File: src/rtl/branch_queue.sv
// In-order branch queue: one outstanding branch per hardware thread, resolved out of order
// by execute, presented in allocation order to the PC stage for redirect or auto-retire.
module branch_queue #(
  parameter int XLEN  = 32,
  parameter int DEPTH = 8,
  parameter int TID_W = 3
) (
  input  logic             clk,
  input  logic             rst,
  input  logic             alloc_valid_i,
  input  logic [TID_W-1:0] alloc_thread_id_i,
  output logic             alloc_ready_o,
  input  logic             res_valid_i,
  input  logic [TID_W-1:0] res_thread_id_i,
  input  logic             res_taken_i,
  input  logic [XLEN-1:0]  res_target_i,
  output logic             branch_fifo_empty_o,
  output logic [TID_W-1:0] br_thread_id_o,
  output logic             br_valid_o,
  output logic             br_true_o,
  output logic [XLEN-1:0]  br_pc_o,
  input  logic             br_ack_i,
  output logic [TID_W:0]   count_o,
  output logic             err_o
);

  localparam int PTR_W = (DEPTH > 1) ? $clog2(DEPTH) : 1;
  localparam int CNT_W = TID_W + 1;

  logic [TID_W-1:0] ent_tid   [DEPTH];
  logic [XLEN-1:0]  ent_tgt   [DEPTH];
  logic [DEPTH-1:0] ent_pend;
  logic [DEPTH-1:0] ent_res;
  logic [DEPTH-1:0] ent_taken;

  logic [PTR_W-1:0] head_idx;
  logic [PTR_W-1:0] tail_idx;
  logic             head_wrap;
  logic             tail_wrap;
  logic             err_q;

  logic [CNT_W-1:0] count;
  logic             head_occ;
  logic             head_valid;
  logic             head_rt;
  logic             alloc_hit;
  logic             res_hit;
  logic [PTR_W-1:0] res_idx;
  logic             alloc_ready;
  logic             alloc_fire;
  logic             res_fire;
  logic             pop;
  logic             proto_err;

  // Occupancy from index difference; the wrap bits tell full apart from empty.
  always_comb begin
    if (head_wrap == tail_wrap) begin
      count = CNT_W'(tail_idx) - CNT_W'(head_idx);
    end else begin
      count = CNT_W'(DEPTH) - CNT_W'(head_idx) + CNT_W'(tail_idx);
    end
  end

  // At most one occupied entry per thread, so the first match is the only match.
  always_comb begin
    logic [PTR_W-1:0] idx;
    alloc_hit = 1'b0;
    res_hit   = 1'b0;
    res_idx   = '0;
    idx       = '0;
    for (int unsigned i = 0; i < DEPTH; i++) begin
      idx = PTR_W'(i);
      if (ent_pend[idx] && (ent_tid[idx] == alloc_thread_id_i)) begin
        alloc_hit = 1'b1;
      end
      if (!res_hit && ent_pend[idx] && (ent_tid[idx] == res_thread_id_i)) begin
        res_hit = 1'b1;
        res_idx = idx;
      end
    end
  end

  always_comb begin
    head_occ    = ent_pend[head_idx];
    head_valid  = head_occ && ent_res[head_idx];
    head_rt     = head_valid && ent_taken[head_idx];
    alloc_ready = (count < CNT_W'(DEPTH)) && !alloc_hit;
    alloc_fire  = alloc_valid_i && alloc_ready;
    res_fire    = res_valid_i && res_hit && !ent_res[res_idx];
    // Not-taken heads retire on their own; taken heads wait for the PC stage.
    pop         = head_valid && (!ent_taken[head_idx] || br_ack_i);
    proto_err   = (alloc_valid_i && !alloc_ready)
                || (res_valid_i && (!res_hit || ent_res[res_idx]))
                || (br_ack_i && !head_rt);
  end

  always_ff @(posedge clk) begin
    if (!rst) begin
      head_idx  <= '0;
      tail_idx  <= '0;
      head_wrap <= 1'b0;
      tail_wrap <= 1'b0;
      ent_pend  <= '0;
      ent_res   <= '0;
      ent_taken <= '0;
      err_q     <= 1'b0;
      for (int unsigned i = 0; i < DEPTH; i++) begin
        ent_tid[PTR_W'(i)] <= '0;
        ent_tgt[PTR_W'(i)] <= '0;
      end
    end else begin
      if (proto_err) begin
        err_q <= 1'b1;
      end

      // A resolving entry is never the popping head (pop needs it already resolved)
      // nor the tail slot (that slot is free unless full, and alloc is refused when full).
      if (res_fire) begin
        ent_res[res_idx]   <= 1'b1;
        ent_taken[res_idx] <= res_taken_i;
        ent_tgt[res_idx]   <= res_target_i;
      end

      if (pop) begin
        ent_pend[head_idx] <= 1'b0;
        ent_res[head_idx]  <= 1'b0;
        if (head_idx == PTR_W'(DEPTH - 1)) begin
          head_idx  <= '0;
          head_wrap <= ~head_wrap;
        end else begin
          head_idx <= head_idx + 1'b1;
        end
      end

      if (alloc_fire) begin
        ent_pend[tail_idx]  <= 1'b1;
        ent_res[tail_idx]   <= 1'b0;
        ent_taken[tail_idx] <= 1'b0;
        ent_tid[tail_idx]   <= alloc_thread_id_i;
        ent_tgt[tail_idx]   <= '0;
        if (tail_idx == PTR_W'(DEPTH - 1)) begin
          tail_idx  <= '0;
          tail_wrap <= ~tail_wrap;
        end else begin
          tail_idx <= tail_idx + 1'b1;
        end
      end
    end
  end

  assign alloc_ready_o       = alloc_ready;
  assign branch_fifo_empty_o = (count == '0);
  assign br_thread_id_o      = head_occ ? ent_tid[head_idx] : '0;
  assign br_valid_o          = head_valid;
  assign br_true_o           = head_rt;
  assign br_pc_o             = head_valid ? ent_tgt[head_idx] : '0;
  assign count_o             = count;
  assign err_o               = err_q;

endmodule

File: config.mk
export PLATFORM = ihp-sg13g2
export DESIGN_NAME = branch_queue
export DESIGN_NICKNAME = d
export VERILOG_FILES = /design/src/rtl/branch_queue.sv
export SDC_FILE = /design/constraint.sdc
export NUM_CORES = 1
export LEC_CHECK = 0
export ABC_AREA = 1
export BUFFER_PORTS_ARGS = -buffer_cell sg13g2_buf_2
export CAP_MARGIN = 30
export CORE_ASPECT_RATIO = 0.6
export CORE_MARGIN = 20
export CORE_UTILIZATION = 40
export CTS_CLUSTER_DIAMETER = 100
export DETAILED_ROUTE_END_ITERATION = 8
export GPL_ROUTABILITY_DRIVEN = 0
export SLEW_MARGIN = 40
export SYNTH_ARGS = -nofsm -noshare
export SYNTH_HDL_FRONTEND = slang
export SYNTH_SLANG_ARGS = --single-unit
File: constraint.sdc
create_clock -name clk -period 4.1 [get_ports clk]
set_input_delay 0.82 -clock clk [delete_from_list [all_inputs] [get_ports clk]]
set_output_delay 0.82 -clock clk [all_outputs]
set_load 0.05 [all_outputs]
== After elaboration in Yosys (flattened, before gate mapping) ==
Memories as Yosys holds them, arrays and structs flattened. A register that Yosys moved wholly into a read port is not among the register bits.
Index checks and enable logic that the tools add are counted.
Widths: inputs -> output; s select.

* Flip-flop bits (word level): 33
* Memory bits (writable): 280
* Word-level logic and storage cells: 184
* Memories: 2

* Add/subtract/negate cells: 5
* Magnitude comparators: 7
* Equal/unequal tests: 19
* Multiplexer cells: 74
* Bitwise logic cells: 10
* Reductions and logical operators: 59

{| class="wikitable"
|+ Memories
! memory !! words !! bits a word !! rd ports !! clocked after memory_dff !! write ports !! line !! RTL
|-
| ent_tgt || 8 || 32 || 1 || 1 || 8 || 31 || <nowiki>logic [XLEN-1:0] ent_tgt [DEPTH];</nowiki>
|-
| ent_tid || 8 || 3 || 9 || 1 || 8 || 30 || <nowiki>logic [TID_W-1:0] ent_tid [DEPTH];</nowiki>
|}

{| class="wikitable"
|+ Operators by type and width
! kind !! count
|-
| $mux 32 || 3
|-
| $mux 8 || 11
|-
| $reduce_or 32->1 || 2
|-
| $mux 3 || 17
|-
| $eq 3x3->1 || 16
|-
| $logic_and 1x1->1 || 36
|-
| $mux 1 || 34
|-
| $and 8x8->8 || 4
|-
| $not 8->8 || 2
|-
| $or 8x8->8 || 2
|-
| $logic_not 1->1 || 13
|-
| $bmux 1 s3 || 4
|-
| $lt 3x4->1 const B || 3
|-
| $demux 1 s3 || 3
|-
| $ge 3x1->1 const B || 3
|-
| $bwmux 8 || 1
|-
| $add 3x1->3 const B || 2
|-
| $eq 3x3->1 const B || 2
|-
| $add 4x3->4 || 1
|-
| $logic_not 4->1 || 1
|-
| $logic_or 1x1->1 || 4
|-
| $lt 4x4->1 const B || 1
|-
| $mux 4 || 1
|-
| $reduce_and 2->1 || 2
|-
| other kinds (5) || 6
|}

== Logic depth before layout (Yosys ltp) ==
Gate-level depths: netlist of the first run.
An unclocked memory read counts as a cell.

* Depth in word-level cells: 44
* Gate-level depth with buffers: 25
* Gate-level depth less buffers: 20

== Worst setup path before layout of the first run ==
OpenSTA, ideal clock, no wires.

* Path type: input-to-reg
* Start point: input port res_thread_id_i[0]
* End point: memory ent_tgt[7][10]
* Setup time: 0.121 ns
* Data arrival time: 2.476 ns
* Data required time: 3.979 ns
* Path slack: 1.503 ns
* Stages on the path: 23
* Path buffers: 8
* Cells stage by stage: buf_16 > xor2_1 > nor2_1 > nand3_1 > buf_2 > nand2_2 > nor2_1 > buf_8 > nor2_1 > nor2b_2 > buf_8 > nand2_2 > nand2_1 > nand3_1 > nand3_1 > buf_8 > inv_4 > nor3_2 > buf_8 > buf_16 > buf_16 > nand4_1 > a21oi_2

{| class="wikitable"
|+ RTL lines
! what !! line !! RTL
|-
| from (decl) || 14 || <nowiki>input logic [TID_W-1:0] res_thread_id_i,</nowiki>
|-
| to (decl) || 31 ||
|}

==> summary.md, run 1 <==
| Metric | Value |
|---|---|
| Worst endpoint required time | 4.25 ns |
| Number of CTS-inserted buffers | 49 |
| Commonest cells in the synthesized netlist | a21oi_1 (369), nand3_1 (332), dfrbpq_1 (316), nand4_1 (273), buf_1 (150) |
| HPWL reported at the end of detailed placement | 73000 microns |
| Family with the most delay on the worst path | simple AND/OR/NAND/NOR gates |
| IR Drop Worst-Case VDD | 4780 uV |
| Remaining DRCs | 0 |
| TritonRoute pass-1 iters | 5 |
| Latest clock arrival within the worst-skew pair | 0.28 ns |
| Metal2 Wirelength | 42900 microns |
| TritonCTS clock tree | done |
| Fraction of final layout cells sized beyond drive strength 1 | 8.66% |
| Global-route track usage on Metal4 | 0.109% |
| Setup Total Neg Slack | 0 ns |
| Max frequency | 283 MHz |
| Deepest clock path buffer count | 3 |
| Level count of the clock H-tree | 3 |
| Tap cell count | 0 |
| Clock-pin slew on the worst setup and hold paths | 0.03 ns |
| Routed via count | 18666 |
| Count of boundary I/O pins | 88 |
| Clock Skew | 0.0107 ns |
| Total non-filler cell area in the finished layout | 39700 sq um |
| Startpoint types | input port |
| Register bit total from synthesis | 316 |
| WL Metal3 | 47900 microns |
| Vias in the first global route | 18712 |
| Average wire per cell in the routed design | 33.2 microns |
| Number of nets at the end of the flow | 2896 |
| Post-CTS Setup Bufs | 0 |
| Endpoint class of the critical path | register |
| Fraction of Metal3 tracks used by global routing | 19.0% |
| GR Metal2 Demand/Resource | 22.5% |
| Setup violation total in the final timing report | 0 |
| Clock root buffer | buf_16 |
| Minimum period implied by the final worst setup slack | 3.54 ns |
| Power per standard cell area | 183 nW/um^2 |
| Yosys warning total | 1 |
| GRT busiest layer | Metal2 |
| Syn Std Cell Area | 36100 sq um |
| Avg Synthesized Cell Area | 15.4 sq um |
| Proportion of synthesized chip area in sequential cells | 42.9% |
| Layout Area Growth over Synthesis | 10.2% |
| Library cell occupying the most area in the post-synthesis netlist | dfrbpq_1 |
| Post-synth top area share | 42.9% |
| Global-route usage over all layers | 10.4% |
| Full die area | 117000 sq um |
| Global-route congestion overflow total | 0 |
| DIE WIDTH | 428 microns |
| Slowest cell delay on critical path | 0.75 ns |
| Max-fanout violation count | 0 |
| Placement Rows | 60 |
| Unrepaired setup endpoints after global routing | false |
| Measured slew at the worst slew-check pin | 0.891 ns |
| Main flop type after synthesis | dfrbpq_1 |
| Resize count post-CTS | 0 |
| Number of vias per cell | 6.55 |
| Fill cell total of the finished layout | 5367 |
| Worst setup path category | input port to register |
| Critical Path, Cell by Cell | buf_2 > buf_1 > xnor2_1 > nand2_2 > nor2_2 > nor2_2 > nand3_1 > nor3_2 > nand3_1 > nand2_2 > nand3_1 > nand3_1 > buf_1 > nand4_1 > buf_1 > nand3_1 > a21oi_1 |
| Worst hold-check path type | register to register |
| Number of hold buffers added after cts | 0 |
| Result of the run | complete, no violations |
| Placeable core region | 87900 sq um |
| Post-detailed-route count of antenna-violating nets | 0 |
| Max Transition Viols Final | 0 |
| Leak pwr | 3.16 uW |
| Tightest slew margin relative to the limit | 64.5% |
| Critical path arrival | 3.68 ns |
| Share of the clock period used by the worst path | 86.2% |
| Cell with the largest stage delay on the worst path | nand4_1 |
| Area after DPL | 37500 sq um |
| Final antenna diode count | 0 |
| Total length of routed Metal4 wires | 3570 microns |
| Final Hold Slack | 0.290 ns |
| Crit path buf inv count | 4 |
| Final number of hold-violating endpoints | 0 |
| Number of antenna violations at the first check in global routing | 0 |
| Number of clock sinks seen by CTS | 316 |
| Violation count after the first detailed-routing iteration | 1112 |
| Maximum fanout along the worst path | 8 |
| Synthesized instance count | 2345 |
| Most frequent cell after synthesis | a21oi_1 |
| Initial standard-cell utilization of the core | 41.1% |
| Maximum number of pins on one net before global-route repair | 9 |
| Max-capacitance violation count | 0 |
| Most frequent cell on the critical path | nand3_1 |
| Global-route wire length before repair | 141000 microns |
| Die H | 273 microns |
| Area contributors post-synth | dfrbpq_1 (43%), a21oi_1 (9.3%), nand3_1 (8.4%) |
| Number of I/O port buffers | 87 |
| Library cells used by synthesis | 34 |
| Overall routed net length | 94700 microns |
## stage by stage
stage,setup slack [ns],instances,utilization (%),power (uW)
final,0.565,2851,45.2,7290
after global routing,0.337,2851,45.2,7430
after CTS,0.628,2851,45.2,7280
after detailed placement,0.243,2801,42.7,4590
after global placement,0.345,2801,42.7,4580
after floorplan,1.50,2660,-,4540
## metal layers
metal	share of wire, %	vias to the layer above
Metal2	45	8811
Metal3	51	639
Metal1	-	9201
Metal4	3.8	15
Metal5	0.34	-
## layout make-up
class	count	area, sq um	share of cell area [%]
sequential	316	15500	38.9
multi-input combinational	1570	15300	38.5
timing repair buffer	453	3580	9.01
tie	316	2290	5.77
clock buffer	49	2220	5.59
inverter	146	864	2.17
clock inverter	1	10.9	0.0274
## logic make-up after synthesis
family,Yosys count,synth area share (%)
buf+inv,458,14.6
flops,316,42.9
other cells,1,0.0201
mux,1,0.0503
xor+xnor,41,1.65
compound gates,604,16.4
simple gates,924,24.3
## worst min-delay path, cell delays in order (launching register included)
cell and delay [ns]:
dfrbpq_1 0.17, inv_1 0.03, a21oi_1 0.05
## flip-flops by register name, summed over array words and instances (netlist names), named ones only
signal	count
tail_wrap	1
tail_idx	3
ent_tgt	256
ent_taken	8
ent_pend	8
ent_tid	24
ent_res	8
head_wrap	1
err_o	1
head_idx	3
## power breakdown
part | internal [uW] | total [uW] | switching [uW]
clock | 1740 | 2720 | 976
sequential | 4200 | 4220 | 14.6
combinational | 85.3 | 350 | 264
## cell usage in the layout, fill, tap and decap left out, types with 65 or more instances in the layout
cell type,Yosys,layout
a21oi_1,369,369
inv_1,130,130
dfrbpq_1,316,316
nand4_1,273,273
a21o_1,65,65
buf_1,150,336
nand2b_1,133,133
o21ai_1,126,126
tiehi,1,316
buf_2,43,107
nand3_1,332,332
## path summary, 6_finish.rpt
path	start	end	slack [ns]	depth (start not counted)
hold reg to reg	ent_taken[6]$_SDFF_PN0_	ent_taken[6]$_SDFF_PN0_	0.29	2
setup reg to reg	ent_pend[2]$_SDFF_PN0_	ent_tgt[5][18]$_SDFFE_PP0P_	1.08	14
setup / recovery	res_thread_id_i[1]	ent_tgt[5][18]$_SDFFE_PP0P_	0.56	17
hold / removal	ent_taken[6]$_SDFF_PN0_	ent_taken[6]$_SDFF_PN0_	0.29	2
Power figures use the tool's default switching activity.
==> inputs of run 2 (changes only) <==
- CORE_UTILIZATION: 40 -> 56
- PLACE_DENSITY: unset -> 0.78
- clock period: 4.1 -> 3.1 ns (I/O delays scaled with it)
==> run 2 against run 1 <==
Against the previous run: highest routed layer unchanged; critical endpoint is now ent_tgt[7][18]$_SDFFE_PP0P_; die area is 25% lower; wire length decreased by 2.7%; clock-buffer cell count did not move; critical path type unchanged; power grew 32%; sequential power up 32%; critical path depth rose by 3; setup slack worse by 0.43 ns; via count up 3.9%; clock skew is 0.0023 ns lower.
==> summary.md, run 2 (same netlist as run 1, synthesis figures left out) <==
| Metric | Value |
|---|---|
| Measured slew at the worst slew-check pin | 0.385 ns |
| Endpoint of the most critical register-to-register path | ent_tgt[7][18]$_SDFFE_PP0P_ |
| Max-fanout violation count | 0 |
| Most used cells in the layout excluding fill and tap cells | a21oi_1 (369), nand3_1 (332), buf_1 (322) |
| Global-route wire length before repair | 139000 microns |
| Hold-critical path endpoint | ent_taken[5]$_SDFF_PN0_ |
| Max Transition Viols Final | 0 |
| Register containing the most flip-flops in the final layout | ent_tgt |
| Regs by FF count | ent_tgt: 256 flops, ent_tid: 24 flops |
| Max-capacitance violation count | 0 |
| Count of boundary I/O pins | 88 |
| Tightest slew margin relative to the limit | 84.6% |
| Placed instance count | 2827 |
| Initial standard-cell utilization of the core | 57.1% |
| Number of I/O port buffers | 87 |
| Unrepaired setup endpoints after global routing | false |
| Max FFs per register | 256 |
| DIE WIDTH | 368 microns |
| Deepest clock path buffer count | 3 |
| Clock root buffer | buf_16 |
| Number of vias per cell | 6.74 |
| Critical path arrival | 3.09 ns |
| Full die area | 87000 sq um |
| Routed via count | 19390 |
| Endpoint class of the critical path | register |
| TritonRoute pass-1 iters | 7 |
| Number of cell instances on the worst register-to-register path | 17 |
| TritonCTS clock tree | done |
| Tap cell count | 0 |
| Post-CTS Setup Bufs | 0 |
| Violation count after the first detailed-routing iteration | 1567 |
| Clock Skew | 0.00844 ns |
| Most common library cell in the layout ignoring fill and taps | a21oi_1 |
| Remaining DRCs | 0 |
| Latest clock arrival within the worst-skew pair | 0.27 ns |
| Fraction of final layout cells sized beyond drive strength 1 | 10.0% |
| Minimum period implied by the final worst setup slack | 2.96 ns |
| Placeable core region | 63100 sq um |
| Number of antenna violations at the first check in global routing | 0 |
| Number of hold buffers added after cts | 0 |
| Final Hold Slack | 0.295 ns |
| Number of nets at the end of the flow | 2922 |
| Average wire per cell in the routed design | 32.0 microns |
| Final cell count without fillers | 2877 |
| Level count of the clock H-tree | 3 |
| Internal reg-to-reg setup slack | 0.42 ns |
| Maximum fanout along the worst path | 8 |
| IR Drop Worst-Case VDD | 10800 uV |
| Clock-pin slew on the worst setup and hold paths | 0.02 ns |
| Worst endpoint required time | 3.23 ns |
| Global-route congestion overflow total | 0 |
| Max frequency | 337 MHz |
| Final number of hold-violating endpoints | 0 |
| Die H | 237 microns |
| Layout Area Growth over Synthesis | 11.6% |
| Setup violation total in the final timing report | 0 |
| Overall routed net length | 92200 microns |
| Number of CTS-inserted buffers | 49 |
| Maximum number of pins on one net before global-route repair | 9 |
| Leak pwr | 1.62 uW |
| Share of the clock period used by the worst path | 95.6% |
| Startpoint types | input port |
| HPWL reported at the end of detailed placement | 70300 microns |
| Vias in the first global route | 18999 |
| Worst Hold Path Cells | 2 |
| Source of the worst hold timing path | ent_taken[5]$_SDFF_PN0_ |
| Global-route usage over all layers | 13.5% |
| Startpoint of the most critical register-to-register path | ent_tid[0][0]$_SDFFCE_PN0P_ |
| Worst hold-check path type | register to register |
| Placement Rows | 51 |
| Power per standard cell area | 239 nW/um^2 |
| Final antenna diode count | 0 |
| Result of the run | complete, no violations |
| Worst setup path category | input port to register |
| Number of clock sinks seen by CTS | 316 |
| Post-detailed-route count of antenna-violating nets | 0 |
==> run 2: metal layers <==
| metal | GRT usage, % | routed length [microns] | vias up |
|---|---|---|---|
| Metal3 | 23.2 | 44000 | 1018 |
| Metal5 | 0 | 308 | - |
| Metal4 | 0.788 | 6140 | 24 |
| Metal1 | - | - | 9236 |
| Metal2 | 31.1 | 41800 | 9112 |
==> run 2: how the worst max path moves through the flow <==
| stage | start | to | slack [ns] | cells after the start |
|---|---|---|---|---|
| finish | res_thread_id_i[2] | ent_tgt[7][18]$_SDFFE_PP0P_ | 0.14 | 20 |
| global route | res_thread_id_i[1] | ent_tgt[7][18]$_SDFFE_PP0P_ | 0.02 | 17 |
| CTS | head_idx[0]$_SDFFE_PN0P_ | br_pc_o[5] | 0.15 | 12 |
| detailed placement | res_thread_id_i[2] | ent_tgt[3][26]$_SDFFE_PP0P_ | -0.05 | 20 |
| global placement | alloc_thread_id_i[0] | ent_tgt[1][7]$_SDFFE_PP0P_ | 0.07 | 17 |
| floorplan | res_thread_id_i[0] | ent_tgt[7][10]$_SDFFE_PP0P_ | 0.70 | 23 |
==> run 2: worst max-delay path, stage by stage <==
cell and delay (ns):
buf_2 0.18, inv_8 0.05, nor2_2 0.05, nor2b_2 0.04, nand2_2 0.03, nor2_2 0.04, nor2_2 0.09, nand3_1 0.14
nor3_2 0.12, nand3_1 0.33, nand2_2 0.16, nor2_1 0.07, nand2_1 0.05, nand3_1 0.17, buf_1 0.19, nand4_1 0.11
buf_2 0.16, buf_1 0.25, nand3_1 0.12, a21oi_1 0.12
==> run 2: through the flow <==
stage                     setup slack, ns  util (%)  setup TNS (ns)  power (uW)  area (sq um)
after global placement             0.0697      60.2               0        6070         38000
after global routing               0.0183      63.8               0        9790         40300
final                               0.136      63.8               0        9620         40300
after detailed placement          -0.0480      60.2          -0.511        6080         38000
after floorplan                     0.703         -               0        6000         38400
after CTS                           0.150      63.8               0        9600         40300
==> run 2: what timing repair did <==
action                                 4_1_cts  5_1_grt
endpoints found under the hold margin        0        0
setup endpoints to repair                    0        1
resized for setup                            0        1
==> run 2: report_power, final <==
group / switching (uW) / internal, uW
Combinational: 351 / 129
Clock: 1260 / 2300
Sequential: 18.0 / 5560
Total: 1630 / 7990
==> run 2: cell type report <==
cell class              instances  area (sq um)
fillers                      3286         22900
flip-flops and latches        316         15500
multi-input cells            1570         15300
repair buffers                479          4090
tie cells                     316          2290
clock buffers                  49          2220
inverters                     146           865
clock inverters                 1          10.9
==> inputs of run 3 (changes only) <==
==> constraint.sdc (replaced) <==
create_clock -name clk -period 3.1 [get_ports clk]
set_input_delay 0.465 -clock clk [delete_from_list [all_inputs] [get_ports clk]]
set_output_delay 0.465 -clock clk [all_outputs]
set_load 0.05 [all_outputs]
==> run 3 against run 2 <==
Against the previous run: register-to-register slack worse by 0.16 ns; sequential power about the same; sequential share of layout area up 0.38 points; global-route usage down 0.11 points; clock-buffer cell count unchanged; cell count down 0.73%; clock power about the same; utilization down 0.62 points; die area unchanged; critical path depth down 2; critical path type unchanged; critical endpoint is now ent_tgt[2][24]$_SDFFE_PP0P_.
==> summary.md, run 3 (same netlist as run 1, synthesis figures left out) <==
| Metric | Value |
|---|---|
| Fill cell total of the finished layout | 3271 |
| Max Transition Viols Final | 0 |
| Post-CTS Setup Bufs | 0 |
| Routed via count | 19342 |
| Placement Rows | 51 |
| Max frequency | 338 MHz |
| IR Drop Worst-Case VDD | 5910 uV |
| Placeable core region | 63100 sq um |
| Latest clock arrival within the worst-skew pair | 0.27 ns |
| Number of vias per cell | 6.77 |
| Global-route wire length before repair | 137000 microns |
| Overall routed net length | 91300 microns |
| Number of CTS-inserted buffers | 49 |
| Global-route usage over all layers | 13.4% |
| Worst hold-check path type | register to register |
| Average wire per cell in the routed design | 32.0 microns |
| TritonRoute pass-1 iters | 5 |
| HPWL reported at the end of detailed placement | 69000 microns |
| Final cell count without fillers | 2856 |
| Clock root buffer | buf_16 |
| Max-capacitance violation count | 0 |
| Most frequent cell on the critical path | nand3_1 |
| Placed instance count | 2806 |
| Post-detailed-route count of antenna-violating nets | 0 |
| Fraction of final layout cells sized beyond drive strength 1 | 9.07% |
| Minimum period implied by the final worst setup slack | 2.96 ns |
| Max FFs per register | 256 |
| Number of I/O port buffers | 87 |
| Final number of hold-violating endpoints | 0 |
| Critical path arrival | 3.10 ns |
| Endpoint class of the critical path | register |
| Max-fanout violation count | 0 |
| Initial standard-cell utilization of the core | 57.1% |
| Total Power Consumption | 9600 uW |
| Cell with the largest stage delay on the worst path | nand4_1 |
| Number of clock sinks seen by CTS | 316 |
| Maximum fanout along the worst path | 8 |
| Power per standard cell area | 241 nW/um^2 |
| Critical Path, Cell by Cell | buf_2 > buf_2 > xnor2_1 > nand2_2 > nor2_2 > nor2_2 > nand3_1 > nor3_2 > nand3_1 > nand2_2 > nand3_1 > nand3_1 > buf_1 > nand4_1 > buf_4 > buf_2 > nand3_1 > a21oi_1 |
| Layout Area Growth over Synthesis | 10.5% |
| Violation count after the first detailed-routing iteration | 1460 |
| Tap cell count | 0 |
| Slowest cell delay on critical path | 0.46 ns |
| Clock Skew | 0.00665 ns |
| Remaining DRCs | 0 |
| Deepest clock path buffer count | 3 |
| Die H | 237 microns |
| Level count of the clock H-tree | 3 |
| Setup violation total in the final timing report | 0 |
| Maximum number of pins on one net before global-route repair | 9 |
| Worst endpoint required time | 3.24 ns |
| Register containing the most flip-flops in the final layout | ent_tgt |
| Vias in the first global route | 18836 |
| Regs by FF count | ent_tgt: 256 flops, ent_tid: 24 flops |
| Startpoint types | input port |
| Clock-pin slew on the worst setup and hold paths | 0.03 ns |
| Number of hold buffers added after cts | 0 |
| Tightest slew margin relative to the limit | 80.1% |
| Unrepaired setup endpoints after global routing | false |
| Count of boundary I/O pins | 88 |
| Internal reg-to-reg setup slack | 0.26 ns |
| Most common library cell in the layout ignoring fill and taps | a21oi_1 |
| Share of the clock period used by the worst path | 95.5% |
| Leak pwr | 1.64 uW |
| DIE WIDTH | 368 microns |
| Number of antenna violations at the first check in global routing | 0 |
| Full die area | 87000 sq um |
| Number of nets at the end of the flow | 2901 |
| Global-route congestion overflow total | 0 |
| TritonCTS clock tree | done |
| Worst setup path category | input port to register |
| Resize count post-CTS | 0 |
| Most used cells in the layout excluding fill and tap cells | a21oi_1 (369), nand3_1 (332), buf_1 (330) |
| Final antenna diode count | 0 |
| Measured slew at the worst slew-check pin | 0.500 ns |
| Result of the run | complete, no violations |
-- run 3: cell types whose count changed in the layout (fill, tap and decap cells not counted), sizes merged --
cell | previous run | this run
buf | 528 | 507
-- run 3: critical path, delay by kind of cell --
| family | cells | cell delay, ns |
|---|---|---|
| XOR/XNOR | 1 | 0.14 |
| AND/OR/NAND/NOR | 11 | 1.65 |
| AO/OA/AOI/OAI | 1 | 0.08 |
| buffers and inverters | 5 | 0.77 |
-- run 3: layer usage --
layer	routed length, microns	up-vias	track usage (%)	part of all wire (%)
Metal1	-	9208	-	-
Metal5	1150	-	0.403	1.3
Metal2	41100	8979	31.0	45
Metal3	42800	1089	22.7	47
Metal4	6170	66	0.534	6.8
-- run 3: layout make-up --
cell class	count	area (sq um)	area share [%]
sequential	316	15500	38.8
clock buffer	49	2220	5.58
inverter	146	864	2.17
multi-input combinational	1570	15300	38.4
tie	316	2290	5.75
timing repair buffer	458	3690	9.25
clock inverter	1	10.9	0.0273
-- run 3: per-stage QoR --
step,util [%],hold slack (ns),TNS [ns],instance area [sq um],setup slack (ns)
global route,63.2,0.308,0,39900,0.0606
finish,63.2,0.287,0,39900,0.141
global placement,59.6,0.280,-0.550,37600,-0.0579
detailed placement,59.6,0.284,-0.649,37600,-0.0674
floorplan,-,0.265,0,38400,0.858
CTS,63.2,0.291,0,39900,0.234
-- run 3: path summary, 6_finish.rpt --
kind,from,depth (start not counted),endpoint
max,res_thread_id_i[1],18,ent_tgt[2][24]$_SDFFE_PP0P_
max reg2reg,ent_tid[7][1]$_SDFFCE_PN0P_,14,ent_tgt[2][24]$_SDFFE_PP0P_
min,ent_taken[5]$_SDFF_PN0_,2,ent_taken[5]$_SDFF_PN0_
min reg2reg,ent_taken[5]$_SDFF_PN0_,2,ent_taken[5]$_SDFF_PN0_
-- run 3: power breakdown --
| part | switching (uW) | internal (uW) |
|---|---|---|
| logic | 344 | 115 |
| clock network | 1260 | 2300 |
| registers | 17.1 | 5560 |
